This run uses the ASAP7 PDK with modified .lib files. The gates' delay, capacitance and power values were changed, so the results differ from those of the original ASAP7. The other PDK files (.lef, .gds, wire RC) are unchanged.

$ cat src/rtl/grf_dump_if.sv
// GRF read port plus the indexed dump word stream, bundled for grf_dump.
// master = the dumper, slave = GRF / consumer side.
interface grf_dump_if #(
    parameter int AW = 5
);
    logic [AW-1:0] rd_addr;
    logic [31:0]   rd_data;
    logic          dump_valid;
    logic          dump_ready;
    logic [AW-1:0] dump_idx;
    logic [31:0]   dump_data;

    modport master (
        output rd_addr,
        input  rd_data,
        output dump_valid,
        input  dump_ready,
        output dump_idx,
        output dump_data
    );

    modport slave (
        input  rd_addr,
        output rd_data,
        input  dump_valid,
        output dump_ready,
        input  dump_idx,
        input  dump_data
    );
endinterface

$ cat src/rtl/grf_dump.sv
// Walks GRF indices 0..NUM_REGS-1, streams (idx, value) words and a running checksum.
// Latency: first word one cycle after the scan starts; two cycles per word at best.
// Backpressure: a word holds stable in HOLD for as long as dump_ready stays low.
module grf_dump #(
    parameter int NUM_REGS  = 32,
    parameter int AW        = 5,
    parameter int SKIP_ZERO = 0
) (
    input  logic            clk,
    input  logic            rst,
    input  logic            start,
    grf_dump_if.master      bus,
    output logic            busy,
    output logic            done,
    output logic [31:0]     checksum
);

    typedef enum logic [1:0] {
        S_IDLE = 2'd0,
        S_READ = 2'd1,
        S_HOLD = 2'd2,
        S_DONE = 2'd3
    } state_t;

    localparam logic [AW-1:0] LAST_IDX = AW'(NUM_REGS - 1);
    localparam logic [AW-1:0] IDX_ONE  = AW'(1);
    localparam bit            SKIP     = (SKIP_ZERO != 0);

    state_t        state;
    logic [AW-1:0] idx;
    logic          last;
    logic          skip_word;

    assign last      = (idx == LAST_IDX);
    assign skip_word = SKIP && (bus.rd_data == 32'd0);

    // The index is only meaningful to the GRF while scanning; park at 0 otherwise.
    assign bus.rd_addr = (state == S_READ || state == S_HOLD) ? idx : '0;

    always_ff @(posedge clk) begin
        if (rst) begin
            state          <= S_IDLE;
            idx            <= '0;
            checksum       <= 32'd0;
            busy           <= 1'b0;
            done           <= 1'b0;
            bus.dump_valid <= 1'b0;
            bus.dump_idx   <= '0;
            bus.dump_data  <= 32'd0;
        end else begin
            case (state)
                S_IDLE: begin
                    done <= 1'b0;
                    busy <= 1'b0;
                    if (start) begin
                        idx      <= '0;
                        checksum <= 32'd0;
                        busy     <= 1'b1;
                        state    <= S_READ;
                    end
                end

                S_READ: begin
                    // Skipped words still contribute to the checksum.
                    checksum <= checksum + bus.rd_data;
                    if (skip_word) begin
                        if (last) begin
                            done  <= 1'b1;
                            state <= S_DONE;
                        end else begin
                            idx <= idx + IDX_ONE;
                        end
                    end else begin
                        bus.dump_data  <= bus.rd_data;
                        bus.dump_idx   <= idx;
                        bus.dump_valid <= 1'b1;
                        state          <= S_HOLD;
                    end
                end

                S_HOLD: begin
                    if (bus.dump_ready) begin
                        bus.dump_valid <= 1'b0;
                        if (last) begin
                            done  <= 1'b1;
                            state <= S_DONE;
                        end else begin
                            idx   <= idx + IDX_ONE;
                            state <= S_READ;
                        end
                    end
                end

                S_DONE: begin
                    done  <= 1'b0;
                    busy  <= 1'b0;
                    state <= S_IDLE;
                end

                default: begin
                    state <= S_IDLE;
                end
            endcase
        end
    end

endmodule
$ cat src/flat_wrapper.sv
// flat-port wrapper written by rule: the top's interface ports become plain ports
module grf_dump_flat 
#(
    parameter int NUM_REGS  = 32,
    parameter int AW        = 5,
    parameter int SKIP_ZERO = 0
)
  (clk, rst, start, busy, done, checksum, bus_rd_addr, bus_rd_data, bus_dump_valid, bus_dump_ready, bus_dump_idx, bus_dump_data);
  grf_dump_if #(.AW(AW)) bus_i ();
  input  logic clk;
  input  logic rst;
  input  logic start;
  output logic busy;
  output logic done;
  output logic [31:0] checksum;
  output wire logic [$bits(bus_i.rd_addr)-1:0] bus_rd_addr;
  input wire logic [$bits(bus_i.rd_data)-1:0] bus_rd_data;
  output wire logic [$bits(bus_i.dump_valid)-1:0] bus_dump_valid;
  input wire logic [$bits(bus_i.dump_ready)-1:0] bus_dump_ready;
  output wire logic [$bits(bus_i.dump_idx)-1:0] bus_dump_idx;
  output wire logic [$bits(bus_i.dump_data)-1:0] bus_dump_data;
  assign bus_rd_addr = bus_i.rd_addr;
  assign bus_i.rd_data = bus_rd_data;
  assign bus_dump_valid = bus_i.dump_valid;
  assign bus_i.dump_ready = bus_dump_ready;
  assign bus_dump_idx = bus_i.dump_idx;
  assign bus_dump_data = bus_i.dump_data;
  grf_dump #(.NUM_REGS(NUM_REGS), .AW(AW), .SKIP_ZERO(SKIP_ZERO)) u_core (.clk(clk), .rst(rst), .start(start), .bus(bus_i), .busy(busy), .done(done), .checksum(checksum));
endmodule
$ cat config.mk
export PLATFORM = asap7
export DESIGN_NAME = grf_dump_flat
export DESIGN_NICKNAME = d
export VERILOG_FILES = /design/src/rtl/grf_dump_if.sv /design/src/rtl/grf_dump.sv /design/src/flat_wrapper.sv
export SDC_FILE = /design/constraint.sdc
export NUM_CORES = 1
export LEC_CHECK = 0
export ABC_CLOCK_PERIOD_IN_PS = 520
export BC_NLDM_LIB_FILES = /design/modified/asap7sc7p5t_AO_RVT_FF_nldm_211120.lib /design/modified/asap7sc7p5t_INVBUF_RVT_FF_nldm_220122.lib /design/modified/asap7sc7p5t_OA_RVT_FF_nldm_211120.lib /design/modified/asap7sc7p5t_SIMPLE_RVT_FF_nldm_211120.lib /design/modified/asap7sc7p5t_SEQ_RVT_FF_nldm_220123.lib
export BUFFER_PORTS_ARGS = -buffer_cell BUFx4_ASAP7_75t_R
export CELL_PAD_IN_SITES_DETAIL_PLACEMENT = 1
export CELL_PAD_IN_SITES_GLOBAL_PLACEMENT = 1
export CORE_MARGIN = 3
export CORE_UTILIZATION = 45
export CORNER = BC
export CTS_CLUSTER_DIAMETER = 8
export DETAILED_ROUTE_END_ITERATION = 10
export GPL_TIMING_DRIVEN = 0
export PLACE_DENSITY = 0.8
export SYNTH_ARGS = -nofsm -noshare
export SYNTH_HDL_FRONTEND = slang
export SYNTH_SLANG_ARGS = --single-unit
$ cat constraint.sdc
# times in ps, capacitances in fF
create_clock -name clk -period 520 [get_ports clk]
set_input_delay 104 -clock clk [delete_from_list [all_inputs] [get_ports clk]]
set_output_delay 104 -clock clk [all_outputs]
set_load 3 [all_outputs]
$ cat asap7_excerpts/config.mk
# From asap7/config.mk (excerpt)
# The design's config.mk overrides what is set with ?=.
export DONT_USE_CELLS          = *x1p*_ASAP7* *xp*_ASAP7*
export DONT_USE_CELLS          += SDF* ICG*
export IO_PLACER_H             ?= M4
export IO_PLACER_V             ?= M5
export MIN_ROUTING_LAYER       ?= M2
export MIN_CLK_ROUTING_LAYER   ?= M4
export MAX_ROUTING_LAYER       ?= M7
$ cat asap7_excerpts/tech.lef
# From asap7/lef/asap7_tech_1x_201209.lef (excerpt)
LAYER M1
  TYPE ROUTING ;
  DIRECTION VERTICAL ;
  PITCH 0.036 ;
  WIDTH 0.018 ;
END M1
LAYER M2
  TYPE ROUTING ;
  DIRECTION HORIZONTAL ;
  WIDTH 0.018 ;
  PITCH 0.045 0.036 ;
END M2
LAYER M3
  TYPE ROUTING ;
  DIRECTION VERTICAL ;
  PITCH 0.036 ;
  WIDTH 0.018 ;
END M3
LAYER M4
  TYPE ROUTING ;
  DIRECTION HORIZONTAL ;
  PITCH 0.048 ;
  WIDTH 0.024 ;
END M4
LAYER M5
  TYPE ROUTING ;
  DIRECTION VERTICAL ;
  PITCH 0.048 ;
  WIDTH 0.024 ;
END M5
LAYER M6
  TYPE ROUTING ;
  DIRECTION HORIZONTAL ;
  PITCH 0.064 ;
  WIDTH 0.032 ;
END M6
LAYER M7
  TYPE ROUTING ;
  DIRECTION VERTICAL ;
  PITCH 0.064 ;
  WIDTH 0.032 ;
  TYPE ROUTING ;
  DIRECTION VERTICAL ;
END M7
# From asap7/lef/asap7sc7p5t_28_R_1x_220121a.lef (excerpt)
SITE asap7sc7p5t
  CLASS CORE ;
  SIZE 0.054 BY 0.270 ;
END asap7sc7p5t
$ cat asap7_excerpts/setRC.tcl
# From asap7/setRC.tcl (excerpt)
# kohm/um and fF/um, for estimates until the routed wires are extracted.
set_layer_rc -layer M2 -resistance 4.62311E-02 -capacitance 1.84542E-01
set_layer_rc -layer M3 -resistance 3.63251E-02 -capacitance 1.53955E-01
set_layer_rc -layer M4 -resistance 2.03083E-02 -capacitance 1.89434E-01
set_layer_rc -layer M5 -resistance 1.93005E-02 -capacitance 1.71593E-01
set_layer_rc -layer M6 -resistance 1.18619E-02 -capacitance 1.76146E-01
set_layer_rc -layer M7 -resistance 1.25311E-02 -capacitance 1.47030E-01
set_wire_rc -signal -resistance 3.23151E-02 -capacitance 1.73323E-01
set_wire_rc -clock -resistance 5.13971E-02 -capacitance 1.44549E-01
$ cat asap7_excerpts/modified/cells.lib
/* Modified .lib (not the original ASAP7 values) */
/* Excerpt of the modified library that the flow read. Cells: for some kinds of gate, the type with
   the most instances after synthesis (run 1). It also covers part of the worst setup path after
   layout (run 1). Delay tables are given for some arcs of that path, cut to the rows and columns
   near its slews and loads. Further tables are examples, with their first few index points only.
   All files have the units and conditions of the first. Other cells, attributes and tables are
   omitted. */
/* /design/modified/asap7sc7p5t_AO_RVT_FF_nldm_211120.lib (modified) */
library (asap7sc7p5t_AO_RVT_FF_nldm_211120) {
  delay_model : table_lookup;
  capacitive_load_unit (1,ff);
  leakage_power_unit : "1pW";
  time_unit : "1ps";
  voltage_unit : "1V";
  nom_voltage : 0.77;
  lu_table_template (delay_template_7x7_x1) {
    variable_1 : input_net_transition;
    variable_2 : total_output_net_capacitance;
  }
  cell (AO21x1_ASAP7_75t_R) {
    area : 0.08748;
    leakage_power () {
      value : 124.663;
    }
    pin (Y) {
      direction : output;
      function : "(A1 * A2) + (B)";
      timing () {
        related_pin : "A1";
        timing_sense : positive_unate;
        timing_type : combinational;
        cell_rise (delay_template_7x7_x1) {
          index_1 ("5, 10, 20");
          index_2 ("0.72, 1.44");
          values ( \
            "12.6747, 15.0129", \
            "13.5772, 15.9192", \
            "15.0714, 17.4562" \
          );
        }
      }
    }
    pin (A1) {
      direction : input;
      capacitance : 0.688209;
    }
    pin (A2) {
      direction : input;
      capacitance : 0.703932;
    }
    pin (B) {
      direction : input;
      capacitance : 0.704254;
    }
  }
}
/* /design/modified/asap7sc7p5t_INVBUF_RVT_FF_nldm_220122.lib (modified) */
library (asap7sc7p5t_INVBUF_RVT_FF_nldm_211120) {
  lu_table_template (delay_template_7x7_x1) {
    variable_1 : input_net_transition;
    variable_2 : total_output_net_capacitance;
  }
  cell (BUFx2_ASAP7_75t_R) {
    area : 0.0729;
    leakage_power () {
      value : 115.682;
    }
    pin (Y) {
      direction : output;
      function : "A";
      timing () {
        related_pin : "A";
        timing_sense : positive_unate;
        timing_type : combinational;
        cell_rise (delay_template_7x7_x1) {
          index_1 ("40, 80, 160");
          index_2 ("5.76, 11.52, 23.04, 46.08");
          values ( \
            "33.0217, 42.4979, 60.9724, 97.7323", \
            "39.0881, 48.494, 67.0809, 103.873", \
            "46.9567, 56.3554, 74.8193, 111.342" \
          );
        }
      }
    }
    pin (A) {
      direction : input;
      capacitance : 0.519338;
    }
  }
  cell (INVx1_ASAP7_75t_R) {
    area : 0.04374;
    leakage_power () {
      value : 48.9243;
    }
    pin (Y) {
      direction : output;
      function : "!A";
      timing () {
        related_pin : "A";
        timing_sense : negative_unate;
        timing_type : combinational;
        cell_fall (delay_template_7x7_x1) {
          index_1 ("40, 80, 160");
          index_2 ("1.44, 2.88");
          values ( \
            "13.0167, 18.6943", \
            "16.525, 24.021", \
            "20.6049, 30.6629" \
          );
        }
      }
    }
    pin (A) {
      direction : input;
      capacitance : 0.793111;
    }
  }
}
/* /design/modified/asap7sc7p5t_OA_RVT_FF_nldm_211120.lib (modified) */
library (asap7sc7p5t_OA_RVT_FF_nldm_211120) {
  lu_table_template (delay_template_7x7_x1) {
    variable_1 : input_net_transition;
    variable_2 : total_output_net_capacitance;
  }
  power_lut_template (power_template_7x7_x1) {
    variable_1 : input_transition_time;
    variable_2 : total_output_net_capacitance;
  }
  cell (OA211x2_ASAP7_75t_R) {
    area : 0.11664;
    leakage_power () {
      value : 280.168;
    }
    pin (Y) {
      direction : output;
      function : "(A1 * B * C) + (A2 * B * C)";
      timing () {
        related_pin : "A1";
        timing_sense : positive_unate;
        timing_type : combinational;
        cell_rise (delay_template_7x7_x1) {
          index_1 ("5, 10");
          index_2 ("1.44, 2.88");
          values ( \
            "20.9077, 24.023", \
            "22.441, 25.4529" \
          );
        }
      }
      internal_power () {
        related_pin : "C";
        when : "(!A1 * A2 * B)";
        rise_power (power_template_7x7_x1) {
          index_1 ("5, 10");
          index_2 ("1.44, 2.88");
          values ( \
            "0.164472, 0.168772", \
            "0.162947, 0.167101" \
          );
        }
      }
    }
    pin (A1) {
      direction : input;
      capacitance : 0.443756;
    }
    pin (A2) {
      direction : input;
      capacitance : 0.467744;
    }
    pin (B) {
      direction : input;
      capacitance : 0.358354;
    }
    pin (C) {
      direction : input;
      capacitance : 0.366754;
    }
  }
}
/* /design/modified/asap7sc7p5t_SIMPLE_RVT_FF_nldm_211120.lib (modified) */
library (asap7sc7p5t_SIMPLE_RVT_FF_nldm_250407) {
  lu_table_template (delay_template_7x7) {
    variable_1 : input_net_transition;
    variable_2 : total_output_net_capacitance;
  }
  power_lut_template (power_template_7x7) {
    variable_1 : input_transition_time;
    variable_2 : total_output_net_capacitance;
  }
  cell (AND2x2_ASAP7_75t_R) {
    area : 0.08748;
    cell_leakage_power : 131.601;
    leakage_power () {
      value : 131.601;
    }
    pin (Y) {
      direction : output;
      function : "(A * B)";
      timing () {
        related_pin : "B";
        timing_sense : positive_unate;
        timing_type : combinational;
        cell_rise (delay_template_7x7) {
          index_1 ("40, 80, 160");
          index_2 ("2.88, 5.76, 11.52");
          values ( \
            "28.9571, 34.1082, 43.5117", \
            "34.3786, 39.5683, 48.9333", \
            "41.0466, 46.3697, 55.7572" \
          );
        }
      }
    }
    pin (A) {
      direction : input;
      capacitance : 0.565527;
    }
    pin (B) {
      direction : input;
      capacitance : 0.577011;
    }
  }
  cell (MAJx2_ASAP7_75t_R) {
    area : 0.13122;
    cell_leakage_power : 348.167;
    leakage_power () {
      value : 348.167;
    }
    pin (Y) {
      direction : output;
      function : "(A * B) + (A * C) + (B * C)";
      timing () {
        related_pin : "A";
        timing_sense : positive_unate;
        timing_type : combinational;
        cell_rise (delay_template_7x7) {
          index_1 ("5, 10");
          index_2 ("1.44, 2.88");
          values ( \
            "15.0712, 17.4029", \
            "16.3811, 18.7092" \
          );
        }
      }
    }
    pin (A) {
      direction : input;
      capacitance : 0.640286;
    }
    pin (B) {
      direction : input;
      capacitance : 1.21318;
    }
    pin (C) {
      direction : input;
      capacitance : 1.04475;
    }
  }
  cell (NAND2x1_ASAP7_75t_R) {
    area : 0.08748;
    cell_leakage_power : 137.283;
    leakage_power () {
      value : 137.283;
    }
    pin (Y) {
      direction : output;
      function : "(!A) + (!B)";
      timing () {
        related_pin : "B";
        timing_sense : negative_unate;
        timing_type : combinational;
        cell_rise (delay_template_7x7) {
          index_1 ("20, 40");
          index_2 ("2.88, 5.76, 11.52");
          values ( \
            "19.1639, 27.7704, 44.7324", \
            "25.3068, 35.394, 52.4507" \
          );
        }
      }
    }
    pin (A) {
      direction : input;
      capacitance : 1.35951;
    }
    pin (B) {
      direction : input;
      capacitance : 1.36149;
    }
  }
  cell (NOR2x1_ASAP7_75t_R) {
    area : 0.08748;
    cell_leakage_power : 113.765;
    leakage_power () {
      value : 113.765;
    }
    pin (Y) {
      direction : output;
      function : "(!A * !B)";
      timing () {
        related_pin : "B";
        timing_sense : negative_unate;
        timing_type : combinational;
        cell_fall (delay_template_7x7) {
          index_1 ("10, 20, 40, 80");
          index_2 ("0.72, 1.44");
          values ( \
            "5.95874, 7.62075", \
            "7.40064, 9.59826", \
            "9.33761, 12.1942", \
            "11.9, 15.6584" \
          );
        }
      }
    }
    pin (A) {
      direction : input;
      capacitance : 1.19838;
    }
    pin (B) {
      direction : input;
      capacitance : 1.21461;
    }
  }
  cell (OR3x1_ASAP7_75t_R) {
    area : 0.08748;
    cell_leakage_power : 157.991;
    leakage_power () {
      value : 157.991;
    }
    pin (Y) {
      direction : output;
      function : "(A) + (B) + (C)";
      timing () {
        related_pin : "A";
        timing_sense : positive_unate;
        timing_type : combinational;
        cell_rise (delay_template_7x7) {
          index_1 ("5, 10");
          index_2 ("0.72, 1.44, 2.88");
          values ( \
            "9.18669, 11.1008, 14.6885", \
            "10.4808, 12.3974, 15.992" \
          );
        }
      }
    }
    pin (A) {
      direction : input;
      capacitance : 0.568715;
    }
    pin (B) {
      direction : input;
      capacitance : 0.533473;
    }
    pin (C) {
      direction : input;
      capacitance : 0.562253;
    }
  }
  cell (XNOR2x2_ASAP7_75t_R) {
    area : 0.16038;
    cell_leakage_power : 234.635;
    leakage_power () {
      value : 234.635;
    }
    pin (Y) {
      direction : output;
      function : "(A * B) + (!A * !B)";
      timing () {
        related_pin : "A";
        timing_sense : non_unate;
        timing_type : combinational;
        cell_rise (delay_template_7x7) {
          index_1 ("5, 10, 20");
          index_2 ("1.44, 2.88");
          values ( \
            "25.2971, 28.0633", \
            "26.7067, 29.4795", \
            "29.1737, 31.943" \
          );
        }
      }
      internal_power () {
        related_pin : "B";
        rise_power (power_template_7x7) {
          index_1 ("5, 10, 20");
          index_2 ("1.44, 2.88, 5.76");
          values ( \
            "1.08907, 1.10626, 1.12084", \
            "1.07867, 1.09483, 1.1103", \
            "1.07236, 1.08884, 1.10446" \
          );
        }
      }
    }
    pin (A) {
      direction : input;
      capacitance : 0.909082;
    }
    pin (B) {
      direction : input;
      capacitance : 0.852046;
    }
  }
}
/* /design/modified/asap7sc7p5t_SEQ_RVT_FF_nldm_220123.lib (modified) */
library (asap7sc7p5t_SEQ_RVT_FF_nldm_220123) {
  lu_table_template (delay_template_7x7) {
    variable_1 : input_net_transition;
    variable_2 : total_output_net_capacitance;
  }
  power_lut_template (passive_power_template_7x1) {
    variable_1 : input_transition_time;
  }
  cell (DFFHQNx1_ASAP7_75t_R) {
    area : 0.2916;
    leakage_power () {
      value : 357.154;
    }
    pin (QN) {
      direction : output;
      function : "IQN";
      timing () {
        related_pin : "CLK";
        timing_sense : non_unate;
        timing_type : rising_edge;
        cell_rise (delay_template_7x7) {
          index_1 ("20, 40");
          index_2 ("2.88, 5.76");
          values ( \
            "57.405, 68.6202", \
            "61.9683, 73.1822" \
          );
        }
      }
    }
    pin (CLK) {
      direction : input;
      capacitance : 0.475029;
      internal_power () {
        when : "(!D * !QN)";
        fall_power (passive_power_template_7x1) {
          index_1 ("5, 10, 20");
          values ( \
            "0.664244, 0.658882, 0.65411" \
          );
        }
      }
    }
    pin (D) {
      direction : input;
      capacitance : 0.565429;
    }
    ff (IQN,IQNN) {
      clocked_on : "CLK";
      next_state : "!D";
    }
  }
}
The following results are with the modified .lib, not the original.
# After elaboration in Yosys (flattened, before gate mapping)
# Cells that the tools add are included.
# word_totals
regBits,79
in_bits,36
elab_cells,49
# classes
n_addsub,2
n_eq_ne,8
muxes,18
bitwise,1
reduce_logical,12
# op_table
operator,n
32-bit one-hot mux with 2 select lines,1
32-bit adder,1
32-bit 2-to-1 mux,1
5-bit 2-to-1 mux,4
5-bit one-hot mux with 2 select lines,1
2-bit one-hot mux with 4 select lines,1
2-bit nonzero test,4
2-bit 2-to-1 mux,3
"2-bit inequality test, second input constant",3
1-bit one-hot mux with 2 select lines,3
2-bit AND reduction,3
"5-bit by 1-bit adder with 5-bit output, second input constant",1
"5-bit == test, second input constant",1
"2-bit == test, second input constant",2
1-bit 2-to-1 mux,4
4-bit AND reduction,1
3-bit AND reduction,1
"2-bit by 1-bit == test with 1-bit output, second input constant",1
2-bit logical NOT,1
"2-bit by 1-bit inequality test with 1-bit output, second input constant",1
2-bit OR reduction,1
1-bit logical OR,1
1-bit inverter,1

# Longest topological paths before layout
# Gate-level depths: netlist (run 1).
# logic_depth
depth_word,4
depth_mapped,12

# Worst setup path after synthesis (run 1)
# No wires, ideal clock.
# synth_timing
kind,input-to-reg
start,in bus_rd_data[19]
end,reg u_core.checksum[27]
setup_time_ps,18.7
arrival_ps,336.4
slack_ps,164.9
path_stages,11
path_cell_list,BUFx3 > XNOR2x2 > AND2x2 > AND2x4 > AND2x2 > AOI22x1 > OA211x2 > OAI21x1 > XNOR2x1 > AND3x1 > OA31x2
# synth_between
elab_chain_cells,2
# synth_lines
element,line_no,text
from (decl),flat_wrapper.sv:17,input wire logic [$bits(bus_i.rd_data)-1:0] bus_rd_data;
32-bit adder,grf_dump.sv:65,checksum <= checksum + bus.rd_data;
32-bit one-hot mux with 2 select lines,grf_dump.sv:51,case (state)
to (signal assigned),grf_dump.sv:65,
to (decl),grf_dump.sv:15,output logic [31:0] checksum
# Every way passes these cells.
# A chain may end at the register's enable or synchronous reset.

# Worst setup path in the final report (run 1)
# layout_timing
start,reg u_core.state[0]
end,out bus_rd_addr[1]
# layout_between
elab_chain_cells,3
word_cells_on_any_way,4
# layout_lines
element,line_no,text
from (decl),grf_dump.sv:29,state_t state;
from (signal assigned),grf_dump.sv:42,state <= S_IDLE;
from (signal assigned),grf_dump.sv:59,state <= S_READ;
from (signal assigned),grf_dump.sv:69,state <= S_DONE;
2-bit by 1-bit == test with 1-bit output / 2-bit == test (equally long branches),grf_dump.sv:38,assign bus.rd_addr = (state == S_READ || state == S_HOLD) ? idx : '0;
1-bit logical OR (*),grf_dump.sv:38,
5-bit 2-to-1 mux (*),grf_dump.sv:38,
to (decl),flat_wrapper.sv:16,output wire logic [$bits(bus_i.rd_addr)-1:0] bus_rd_addr;
# Every way passes the cells marked *; elsewhere a longest branch is shown, timed or not.

# The excerpt's cells in the synthesized netlist (run 1)
# synth_cell_usage
cell,n,total_area_um2
INVx1,101,4.418
BUFx2,80,5.832
DFFHQNx1,79,23.036
OR3x1,62,5.424
AND2x2,57,4.986
OA211x2,55,6.415
AO21x1,55,4.811
XNOR2x2,41,6.576
NAND2x1,33,2.887
NOR2x1,21,1.837
MAJx2,20,2.624
types not in the excerpt (30),184,20.981
all cells,788,89.827

# Cell delays on the worst setup path of the routed design (run 1)
# Loads are pin plus wire capacitance. Wire resistance can move a delay away from a plain table lookup.
# layout_launch
kind,reg-to-output
launch_clk_at_ps,57.1
# layout_arcs
cell,pins,edges,wire_delay_in_ps,input_slew_ps,fanout,output_load_fF,cell_delay_ps,out_arrival_ps
DFFHQNx1,CLK->QN,rise->rise,0.0,21.6,6,4.44,63.6,120.7
INVx1,A->Y,rise->fall,0.3,44.1,3,1.86,15.0,136.0
BUFx2,A->Y,fall->fall,0.1,19.5,10,10.41,34.9,171.0
NAND2x1,B->Y,fall->rise,0.9,37.5,6,5.22,32.4,204.3
BUFx2,A->Y,rise->rise,0.3,44.0,10,13.02,44.7,249.3
AND2x2,B->Y,rise->rise,1.1,53.3,5,7.22,37.9,288.4
NOR2x1,B->Y,rise->fall,0.8,31.6,1,0.65,8.2,297.4
BUFx4,A->Y,fall->fall,0.1,12.3,1,3.36,26.0,323.5
# layout_path_end
arrival_ps,324.1
t_required_ps,416.0
slack_ps,91.9

The following results are with the modified .lib, not the original.
==> results by group, run 1 <==
Routing
  • M3 WL: 1268 um
  • Vias per inst: 7.354
  • DRT Pass-1 Iters: 4
  • WL M4: 231 um
  • Number of remaining DRC errors: 0
  • WL/cell: 2.593 um
  • Total number of vias: 7435
  • WL M2: 1027 um
  • Drt initial violations: 137
  • Post-Route WL: 2622 um
  • Routed Antenna Nets: 0

Run
  • Max-cap violations: 0

STA
  • Worst hold margin: 55.54 ps
  • Fin. Hold Viols: 0
  • Max-slew violations: 0
  • RSZ-0062 raised after global routing: no
  • Clock Skew: 5.246 ps
  • Period minus WS final: 428.1 ps
  • Relative slew slack: 0.7831
  • Final worst-path cycle share: 0.8233
  • Worst-Margin Slew: 69.41 ps
  • Final setup viols: 0
  • Setup TNS after final layout: 0 ps
  • F_max: 2336 MHz

Die
  • Die ar.: 405.1 um2
  • Initial cell density of the core: 0.4628
  • Die width: 20.13 um
  • Die height: 20.13 um
  • # rows: 51
  • Core area: 194.1 um2
  • I/O pins: 113

Worst setup path
  • Crit path kind: reg -> out
  • Critical path data required time: 416 ps
  • Critical path endpoint category: output port
  • CP max FO: 10
  • Arrival time worst endpoint: 324 ps
  • Crit start category: register

Global routing
  • Grt ovf: 0
  • GRT Overall Usage: 0.07531
  • Pin count of the biggest net entering global routing: 14
  • Vias in the first global route: 7245
  • Global-route wire length before repair: 3914 um

Clock tree
  • Hold_buf cts: 0
  • TritonCTS clock tree: done
  • Root Buffer: BUFx4
  • Clock buffer depth: 2
  • Worst-path clk slew: 22 ps
  • Num CTS Buffers: 9
  • Clock sink count: 79
  • Setup bufs post-CTS: 0
  • Worst-Skew Late Latency: 60 ps
  • # resized after CTS: 0
  • H-tree levels: 3

Logic synthesis
  • Dominant synthesized flop cell: DFFHQNx1
  • Post-synthesis instance total: 788
  • Synth top area cells: DFFHQNx1 (26%), XNOR2x2 (7.3%), OA211x2 (7.1%)
  • Yosys Warn Count: 1
  • Area fraction of the dominant cell type after synthesis: 0.2565
  • Mapped Nets: 825
  • Ys async rst share: 0
  • Yosys cell types: 41
  • Yosys reg bits: 79
  • Seq/Total Area, Yosys: 0.2565
  • Area leader, netlist: DFFHQNx1
  • Post-synthesis cell area: 89.83 um2
  • Mean area per synthesized cell: 0.1140 um2

Cells and area
  • Most frequent cells in the layout: BUFx4 (114), INVx1 (101), BUFx2 (81)
  • Post-layout nets: 941
  • Fill cell count: 1472
  • Most common cell after layout, fill and taps aside: BUFx4
  • ANT cells: 0
  • Share of layout cells above drive strength 1: 0.4862
  • Syn-to-layout area delta: 17.58%

Placed design
  • HPWL Detailed: 2120 um
  • Routability cong.: 0.5797
  • IO buf count: 105

Pwr
  • Leak Pwr: 140.0 nW
  • Maximum vdd drop: 1.469 mV
  • Pwr/cell area: 5598 nW/um2
  • Final Power: 0.0005912 W

Outcome
  • Outcome: finished, final reports clean

Worst hold path
  • Hold WC Path Type: reg -> reg
## registers in the layout (all words and copies together) (netlist names)
register and flops:
u_core.bus.dump_idx 5, u_core.bus.dump_valid 1, u_core.busy 1, u_core.done 1, u_core.bus.dump_data 32, u_core.checksum 32
u_core.idx 5, u_core.state 2
## metrics by stage
step	instance area, um2	util	std cells	worst slack, ps
floorplan	89.83	-	788	164.9
global placement	103.5	0.5334	995	123.4
detailed placement	103.5	0.5334	995	122.0
CTS	105.6	0.5442	1011	92.62
global route	105.6	0.5442	1011	80.06
finish	105.6	0.5442	1011	91.90
## cells in the mapped netlist (2+ instances only)
master	n
INVx2	7
NAND3x1	2
AO21x2	3
OR2x2	9
OAI21x1	5
OAI22x1	2
AO221x1	4
AND2x2	57
OR4x1	10
NAND2x1	33
DFFHQNx1	79
AOI211x1	5
AO32x1	8
AO21x1	55
MAJx2	20
AOI22x1	2
AND4x1	6
INVx1	101
BUFx2	80
OA211x2	55
AOI21x1	20
AND5x1	3
AOI221x1	2
OR3x1	62
XNOR2x2	41
AND3x1	36
OA31x2	3
AO22x1	5
NOR2x1	21
AO211x2	2
XNOR2x1	3
NOR3x1	2
OA21x2	32
BUFx3	3
XOR2x2	4
## area by class of cell
type	count	area [um2]	area share
plain buffers	83	6.094	0.05770
clock buffers	12	1.866	0.01767
clock inverters	4	0.2333	0.002209
inverters	109	4.913	0.04652
multi-input cells	517	55.78	0.5282
flip-flops and latches	79	23.04	0.2181
well taps	102	2.974	0.02816
repair buffers	105	10.72	0.1015
## worst max-delay path, stage by stage (launching register included)
cell and delay [ps]:
DFFHQNx1 64, INVx1 15, BUFx2 35, NAND2x1 32, BUFx2 45, AND2x2 38
NOR2x1 8, BUFx4 26
## final timing paths
check | start | endpoint | slack, ps | cells after the start
setup / recovery | u_core.state[0] | bus_rd_addr[1] | 92 | 7
hold / removal | u_core.checksum[17] | u_core.checksum[17] | 56 | 1
setup reg to reg | u_core.checksum[0] | u_core.checksum[30] | 185 | 12
hold reg to reg | u_core.checksum[17] | u_core.checksum[17] | 56 | 1
## power breakdown
group          switching (W)  total [W]  internal (W)  leakage [nW]
clock network      0.0000836   0.000143     0.0000593          2.38
registers         0.00000981   0.000238      0.000228          30.6
logic               0.000121   0.000210     0.0000896           107
## metal layers
metal,share of wire,vias to the layer above,GRT usage
M7,0,-,0
M6,0,0,0
M5,0.036,0,0.01927
M4,0.088,73,0.03015
M3,0.48,351,0.1568
M2,0.39,4132,0.1576
M1,-,2879,-
## cells by family after synthesis
group,count (synthesis),share of synthesized area
simple gates,242,0.2431
compound gates,206,0.2602
buf+inv,192,0.1225
flops,79,0.2565
xor+xnor,48,0.08619
fa+ha+maj,21,0.03149
(Power assumes the default switching activity.)
==> inputs of run 2 (changes only) <==
--- a/config.mk
+++ b/config.mk
@@ -5,18 +5,19 @@
 export SDC_FILE = /design/constraint.sdc
 export NUM_CORES = 1
 export LEC_CHECK = 0
-export ABC_CLOCK_PERIOD_IN_PS = 520
+export ABC_AREA = 1
+export ABC_CLOCK_PERIOD_IN_PS = 370
 export BC_NLDM_LIB_FILES = /design/modified/asap7sc7p5t_AO_RVT_FF_nldm_211120.lib /design/modified/asap7sc7p5t_INVBUF_RVT_FF_nldm_220122.lib /design/modified/asap7sc7p5t_OA_RVT_FF_nldm_211120.lib /design/modified/asap7sc7p5t_SIMPLE_RVT_FF_nldm_211120.lib /design/modified/asap7sc7p5t_SEQ_RVT_FF_nldm_220123.lib
 export BUFFER_PORTS_ARGS = -buffer_cell BUFx4_ASAP7_75t_R
 export CELL_PAD_IN_SITES_DETAIL_PLACEMENT = 1
 export CELL_PAD_IN_SITES_GLOBAL_PLACEMENT = 1
 export CORE_MARGIN = 3
-export CORE_UTILIZATION = 45
+export CORE_UTILIZATION = 40
 export CORNER = BC
 export CTS_CLUSTER_DIAMETER = 8
 export DETAILED_ROUTE_END_ITERATION = 10
 export GPL_TIMING_DRIVEN = 0
-export PLACE_DENSITY = 0.8
+export PLACE_DENSITY = 0.76
 export SYNTH_ARGS = -nofsm -noshare
 export SYNTH_HDL_FRONTEND = slang
 export SYNTH_SLANG_ARGS = --single-unit
==> constraint.sdc (replaced) <==
# times in ps, capacitances in fF
create_clock -name clk -period 370 [get_ports clk]
set_input_delay 74 -clock clk [delete_from_list [all_inputs] [get_ports clk]]
set_output_delay 74 -clock clk [all_outputs]
set_load 3 [all_outputs]
The following results are with the modified .lib, not the original.
==> results by group, run 2 <==
STA
  • Period minus WS final: 304.9 ps
  • Fin. Hold Viols: 0 (unchanged)
  • Clock Skew: 4.867 ps (was 5.246 ps)
  • Worst-Margin Slew: 76.70 ps (was 69.41 ps)
  • Final worst-path cycle share: 0.8240
  • Relative slew slack: 0.7603 (was 0.7831)
  • Setup TNS after final layout: 0 ps (unchanged)
  • Final setup viols: 0 (unchanged)
  • Worst hold margin: 30.37 ps (was 55.54 ps)
  • F_max: 3280 MHz
  • Max-slew violations: 0 (unchanged)
  • RSZ-0062 raised after global routing: no (unchanged)

Clock tree
  • Clock buffer depth: 2 (unchanged)
  • Clock sink count: 79 (unchanged)
  • H-tree levels: 3 (unchanged)
  • # resized after CTS: 0 (unchanged)
  • Hold_buf cts: 0 (unchanged)
  • Worst-Skew Late Latency: 60 ps (about the same)
  • Setup bufs post-CTS: 0 (unchanged)
  • Root Buffer: BUFx4 (unchanged)
  • Worst-path clk slew: 26 ps (was 22 ps)
  • Num CTS Buffers: 9 (unchanged)
  • TritonCTS clock tree: done (unchanged)

Logic synthesis
  • Dominant synthesized flop cell: DFFHQNx1 (unchanged)
  • Yosys cell types: 34 (was 41)
  • Yosys Warn Count: 1 (unchanged)
  • Seq/Total Area, Yosys: 0.2406 (was 0.2565)
  • Post-synthesis instance total: 876 (was 788)
  • Mean area per synthesized cell: 0.1093 um2 (was 0.1140 um2)
  • Ys async rst share: 0 (unchanged)
  • Synth top area cells: DFFHQNx1 (24%), NOR2x1 (15%), AOI21x1 (10%) (was DFFHQNx1 (26%), XNOR2x2 (7.3%), OA211x2 (7.1%))
  • Area leader, netlist: DFFHQNx1 (unchanged)
  • Area fraction of the dominant cell type after synthesis: 0.2406 (was 0.2565)
  • Top-count cell post-synth: INVx1 (unchanged)
  • Commonest cells in the synthesized netlist: INVx1 (174), NOR2x1 (166), AOI21x1 (83), DFFHQNx1 (79), OAI21x1 (73) (was INVx1 (101), BUFx2 (80), DFFHQNx1 (79), OR3x1 (62), AND2x2 (57))
  • Yosys reg bits: 79 (unchanged)
  • Mapped Nets: 913 (was 825)
  • Post-synthesis cell area: 95.73 um2 (was 89.83 um2)

Worst setup path
  • CP max FO: 7 (was 10)
  • Crit start category: register (unchanged)
  • CP top delay family: buffers and inverters (unchanged)
  • Critical path endpoint category: output port (unchanged)
  • Crit path kind: reg -> out (unchanged)
  • CP bufs+invs: 3 (was 4)
  • Critical path data required time: 296 ps (was 416 ps)
  • Arrival time worst endpoint: 231 ps (was 324 ps)
  • CP max stage cell: DFFHQNx1 (unchanged)
  • Top cell by count, worst path: NOR2x1 (was BUFx2)
  • Crit path cell chain: BUFx2, INVx1, NOR2x1, NOR2x1, NOR2x1, BUFx4 (was INVx1, BUFx2, NAND2x1, BUFx2, AND2x2, NOR2x1, BUFx4)
  • Crit-path max cell delay: 46 ps (was 64 ps)

Cells and area
  • ANT cells: 0 (unchanged)
  • Syn-to-layout area delta: 16.86% (was 17.58%)
  • Top flop regs: u_core.bus.dump_data x32, u_core.checksum x32 (unchanged)
  • Share of layout cells above drive strength 1: 0.3170 (was 0.4862)
  • Most frequent cells in the layout: INVx1 (174), NOR2x1 (166), BUFx4 (118) (was BUFx4 (114), INVx1 (101), BUFx2 (81))
  • Most common cell after layout, fill and taps aside: INVx1 (was BUFx4)
  • Final Util: 0.4791 (was 0.5442)
  • Post-layout nets: 1033 (was 941)

Die
  • # rows: 56 (was 51)
  • Die ar.: 461.0 um2 (was 405.1 um2)
  • Die width: 21.47 um (was 20.13 um)
  • Core area: 233.5 um2 (was 194.1 um2)
  • I/O pins: 113 (unchanged)
  • Die height: 21.47 um (was 20.13 um)
  • Initial cell density of the core: 0.4100 (was 0.4628)

Placed design
  • Routability cong.: 0.5728 (was 0.5797)
  • HPWL Detailed: 2188 um (was 2120 um)
  • IO buf count: 109 (was 105)

Routing
  • Post-Route WL: 2563 um (was 2622 um)
  • Routed Antenna Nets: 0 (unchanged)
  • Number of remaining DRC errors: 0 (unchanged)
  • Drt initial violations: 81 (was 137)
  • DRT Pass-1 Iters: 3 (was 4)
  • Total number of vias: 7197 (was 7435)
  • Vias per inst: 6.472 (was 7.354)
  • WL/cell: 2.305 um (was 2.593 um)

Global routing
  • Grt ovf: 0 (unchanged)
  • Pin count of the biggest net entering global routing: 15 (was 14)
  • GRT Overall Usage: 0.06710 (was 0.07531)
  • Vias in the first global route: 7013 (was 7245)
  • Global-route wire length before repair: 3857 um (was 3914 um)

Run
  • Max-cap violations: 0 (unchanged)

Pwr
  • Pwr/cell area: 7393 nW/um2 (was 5598 nW/um2)
  • Leak Pwr: 142.6 nW (was 140.0 nW)
  • Maximum vdd drop: 2.333 mV (was 1.469 mV)

Worst hold path
  • Hold WC Path Type: in -> reg (was reg -> reg)

Outcome
  • Outcome: finished, final reports clean (unchanged)
[run 2: cell types whose count changed after synthesis, moves of 56 or more]
| cell | change |
|---|---|
| OAI21x1 | +68 |
| OR3x1 | -61 |
| AOI21x1 | +63 |
| NOR2x1 | +145 |
| INVx1 | +73 |
| BUFx2 | -56 |
[run 2: cell families after synthesis]
kind of cell               synth area share
AOI/OAI and AO/OA                    0.2958
xor gates and xnor gates            0.05879
adders and majority gates           0.01995
buffers and inverters                0.1113
DFF                                  0.2406
and+or+nand+nor                      0.2735
[run 2: final timing paths]
check	start	endpoint	slack [ps]	cells after the start
min reg2reg	u_core.bus.dump_idx[0]	u_core.bus.dump_idx[0]	45	1
max	u_core.state[1]	bus_rd_addr[1]	65	6
max reg2reg	u_core.checksum[18]	u_core.checksum[29]	114	11
min	bus_rd_data[7]	u_core.bus.dump_data[7]	30	2
[run 2: where the power goes]
group          switching, W  internal (W)  leakage [nW]
Combinational      0.000202      0.000106           110
Sequential        0.0000123      0.000318          30.6
Clock              0.000126     0.0000623          1.93
Total              0.000340      0.000487           143
[run 2: area by class of cell]
| type | instances | area (um2) |
|---|---|---|
| Fill cell | 1747 | 121.6 |
| Multi-Input combinational cell | 582 | 62.04 |
| Sequential cell | 79 | 23.04 |
| Timing Repair Buffer | 109 | 11.12 |
| Inverter | 184 | 8.209 |
| Tap cell | 112 | 3.266 |
| Buffer | 31 | 2.449 |
| Clock buffer | 10 | 1.356 |
| Clock inverter | 5 | 0.3937 |
[run 2: per-layer routing]
layer	track usage	wire length, um	vias to the layer above
M4	0.02441	191	78
M6	0	0	0
M7	0	0	-
M3	0.1423	1255	242
M5	0.01713	104	0
M2	0.1397	1010	3925
M1	-	-	2952
[run 2: through the flow]
step	instance area [um2]	std cells	power [W]	setup slack, ps
global placement	110.1	1097	0.0006533	70.75
finish	111.9	1112	0.0008271	65.13
CTS	111.9	1112	0.0008371	62.46
detailed placement	110.1	1097	0.0006553	70.85
global route	111.9	1112	0.0008608	54.49
floorplan	95.73	876	0.0005846	115.0
==> inputs of run 3 (changes only) <==
--- a/config.mk
+++ b/config.mk
@@ -5,19 +5,19 @@
 export SDC_FILE = /design/constraint.sdc
 export NUM_CORES = 1
 export LEC_CHECK = 0
-export ABC_AREA = 1
-export ABC_CLOCK_PERIOD_IN_PS = 370
+export ABC_AREA = 0
+export ABC_CLOCK_PERIOD_IN_PS = 295
 export BC_NLDM_LIB_FILES = /design/modified/asap7sc7p5t_AO_RVT_FF_nldm_211120.lib /design/modified/asap7sc7p5t_INVBUF_RVT_FF_nldm_220122.lib /design/modified/asap7sc7p5t_OA_RVT_FF_nldm_211120.lib /design/modified/asap7sc7p5t_SIMPLE_RVT_FF_nldm_211120.lib /design/modified/asap7sc7p5t_SEQ_RVT_FF_nldm_220123.lib
 export BUFFER_PORTS_ARGS = -buffer_cell BUFx4_ASAP7_75t_R
 export CELL_PAD_IN_SITES_DETAIL_PLACEMENT = 1
 export CELL_PAD_IN_SITES_GLOBAL_PLACEMENT = 1
 export CORE_MARGIN = 3
-export CORE_UTILIZATION = 40
+export CORE_UTILIZATION = 45
 export CORNER = BC
 export CTS_CLUSTER_DIAMETER = 8
 export DETAILED_ROUTE_END_ITERATION = 10
 export GPL_TIMING_DRIVEN = 0
-export PLACE_DENSITY = 0.76
+export PLACE_DENSITY = 0.8
 export SYNTH_ARGS = -nofsm -noshare
 export SYNTH_HDL_FRONTEND = slang
 export SYNTH_SLANG_ARGS = --single-unit
==> constraint.sdc (replaced) <==
# times in ps, capacitances in fF
create_clock -name clk -period 295 [get_ports clk]
set_input_delay 59 -clock clk [delete_from_list [all_inputs] [get_ports clk]]
set_output_delay 59 -clock clk [all_outputs]
set_load 3 [all_outputs]
The following results are with the modified .lib, not the original.
==> results by group, run 3 (same netlist as run 1, synthesis figures left out) <==
Outcome
  • Outcome: complete, but fails checks (was finished, final reports clean)
  • Violated checks: negative setup slack

Worst setup path
  • CP top delay family: compound AO/OA/AOI/OAI gates (was buffers and inverters)
  • CP bufs+invs: 1 (was 3)
  • Crit-path max cell delay: 65 ps (was 46 ps)
  • Worst reg2reg path startpoint: u_core.checksum[13] (was u_core.checksum[18])
  • Crit path kind: reg -> reg (was reg -> out)
  • Reg2reg path depth: 10 (was 11)
  • RR Endpoint: u_core.checksum[28] (was u_core.checksum[29])
  • Critical path data required time: 345 ps (was 296 ps)
  • Crit start category: register (unchanged)
  • Arrival time worst endpoint: 357 ps (was 231 ps)
  • CP max FO: 5 (was 7)
  • CP max stage cell: DFFHQNx1 (unchanged)
  • Crit path from: u_core.checksum[13] (was u_core.state[1])
  • Instance count on the critical path: 10 (was 6)
  • Crit path cell chain: INVx1, AO22x1, AO32x1, AO211x2, OA22x2, OA31x2, AO21x1, XNOR2x2, AND3x1, OA31x2 (was BUFx2, INVx1, NOR2x1, NOR2x1, NOR2x1, BUFx4)
  • Critical path endpoint category: register (was output port)
  • Critical path endpoint: u_core.checksum[28] (was bus_rd_addr[1])
  • Top cell by count, worst path: OA31x2 (was NOR2x1)
  • FF-to-FF setup slack: -12 ps (was 114 ps)

Die
  • I/O pins: 113 (unchanged)
  • Core area: 194.1 um2 (was 233.5 um2)
  • Die width: 20.13 um (was 21.47 um)
  • Die ar.: 405.1 um2 (was 461.0 um2)
  • Die height: 20.13 um (was 21.47 um)
  • Initial cell density of the core: 0.4628 (was 0.4100)
  • # rows: 51 (was 56)

Pwr
  • Leak Pwr: 150.6 nW (was 142.6 nW)
  • Maximum vdd drop: 3.548 mV (was 2.333 mV)
  • Final Power: 0.001082 W (was 0.0008271 W)
  • Pwr/cell area: 9751 nW/um2 (was 7393 nW/um2)

Cells and area
  • Share of layout cells above drive strength 1: 0.5237 (was 0.3170)
  • Syn-to-layout area delta: 23.50% (was 16.86%)
  • Most common cell after layout, fill and taps aside: BUFx4 (was INVx1)
  • Fill cell count: 1530 (was 1747)
  • Top flop regs: u_core.bus.dump_data x32, u_core.checksum x32 (unchanged)
  • ANT cells: 0 (unchanged)
  • Area of the multi-input gates: 56.37 um2 (was 62.04 um2)
  • Most frequent cells in the layout: BUFx4 (110), INVx1 (97), BUFx2 (75), DFFHQNx1 (75), OR3x1 (62) (was INVx1 (174), NOR2x1 (166), BUFx4 (118))
  • Post-layout nets: 983 (was 1033)
  • Sequential cell area: 23.09 um2 (was 23.04 um2)

Global routing
  • GRT Overall Usage: 0.07911 (was 0.06710)
  • Grt ovf: 0 (unchanged)
  • Global-route wire length before repair: 4118 um (was 3857 um)
  • Pin count of the biggest net entering global routing: 16 (was 15)
  • Vias in the first global route: 7411 (was 7013)

Clock tree
  • Hold_buf cts: 0 (unchanged)
  • Worst-path clk slew: 26 ps (about the same)
  • H-tree levels: 3 (unchanged)
  • Root Buffer: BUFx4 (unchanged)
  • Clock buffer depth: 2 (unchanged)
  • TritonCTS clock tree: done (unchanged)
  • Worst-Skew Late Latency: 60 ps (about the same)
  • Clock sink count: 79 (unchanged)
  • Num CTS Buffers: 9 (unchanged)

Placed design
  • IO buf count: 105 (was 109)
  • HPWL Detailed: 2124 um (was 2188 um)
  • Routability cong.: 0.5707 (was 0.5728)
  • DP Worst Slack: -54.94 ps (was 70.85 ps)

STA
  • Max-slew violations: 0 (unchanged)
  • Relative slew slack: 0.7672 (was 0.7603)
  • Final setup viols: 9 (was 0)
  • Clock Skew: 4.424 ps (was 4.867 ps)
  • F_max: 3255 MHz
  • Setup ws final: -12.19 ps (was 65.13 ps)
  • RSZ-0062 raised after global routing: yes (was no)
  • Period minus WS final: 307.2 ps
  • Worst hold margin: 36.12 ps (was 30.37 ps)
  • Final worst-path cycle share: 1.041
  • Worst-Margin Slew: 74.51 ps (was 76.70 ps)
  • Fin. Hold Viols: 0 (unchanged)

Routing
  • Drt initial violations: 145 (was 81)
  • Routed Antenna Nets: 0 (unchanged)
  • Total number of vias: 7720 (was 7197)
  • Post-Route WL: 2762 um (was 2563 um)
  • Vias per inst: 7.331 (was 6.472)
  • DRT Pass-1 Iters: 4 (was 3)
  • Number of remaining DRC errors: 0 (unchanged)
  • WL/cell: 2.623 um (was 2.305 um)

Run
  • Max-cap violations: 0 (unchanged)

Worst hold path
  • Hold WC Path Type: in -> reg (unchanged)
run 3: how the worst min path moves through the flow:
| stage | from | cells after the start | end |
|---|---|---|---|
| floorplan | u_core.checksum[17] | 1 | u_core.checksum[17] |
| global placement | u_core.checksum[17] | 1 | u_core.checksum[17] |
| detailed placement | u_core.checksum[17] | 1 | u_core.checksum[17] |
| CTS | bus_dump_ready | 4 | u_core.state[1] |
| global route | bus_dump_ready | 3 | u_core.state[0] |
| finish | rst | 4 | u_core.checksum[31] |
run 3: layout make-up:
class,count,share of cell area
Sequential cell,79,0.2082
Buffer,81,0.05822
Clock inverter,5,0.003811
Multi-Input combinational cell,517,0.5081
Timing Repair Buffer,149,0.1334
Tap cell,102,0.02681
Clock buffer,11,0.01617
Inverter,109,0.04534
run 3: tightest hold or removal path: cells and delay by family:
family	cells	cell delay, ps
buffers and inverters	1	16
AND/OR/NAND/NOR	2	29
AO/OA/AOI/OAI	1	7
run 3: metrics by stage:
stage          cells  instance area [um2]  TNS, ps  utilization
6_report        1053                110.9   -68.96       0.5716
5_1_grt         1053                110.9   -150.8       0.5716
4_1_cts         1041                109.8   -63.86       0.5655
3_5_place_dp     995                104.0   -651.3       0.5356
3_3_place_gp     995                104.0   -612.9       0.5356
2_1_floorplan    788                90.26   -57.73            -
run 3: report_power, final:
part	internal [W]	switching, W
clock network	0.000106	0.000162
registers	0.000402	0.0000158
logic	0.000171	0.000224
run 3: timing repair:
item / 4_1_cts / 5_1_grt
setup endpoints to repair: 18 / 23
gates resized for setup: 29 / 11
setup buffers: 31 / 13
pin swaps: 18 / 19
run 3: per-layer routing:
metal	track usage	routed length [um]
M7	0	0
M6	0	0
M5	0.01908	83
M4	0.03215	265
M3	0.1689	1377
M2	0.1613	1036
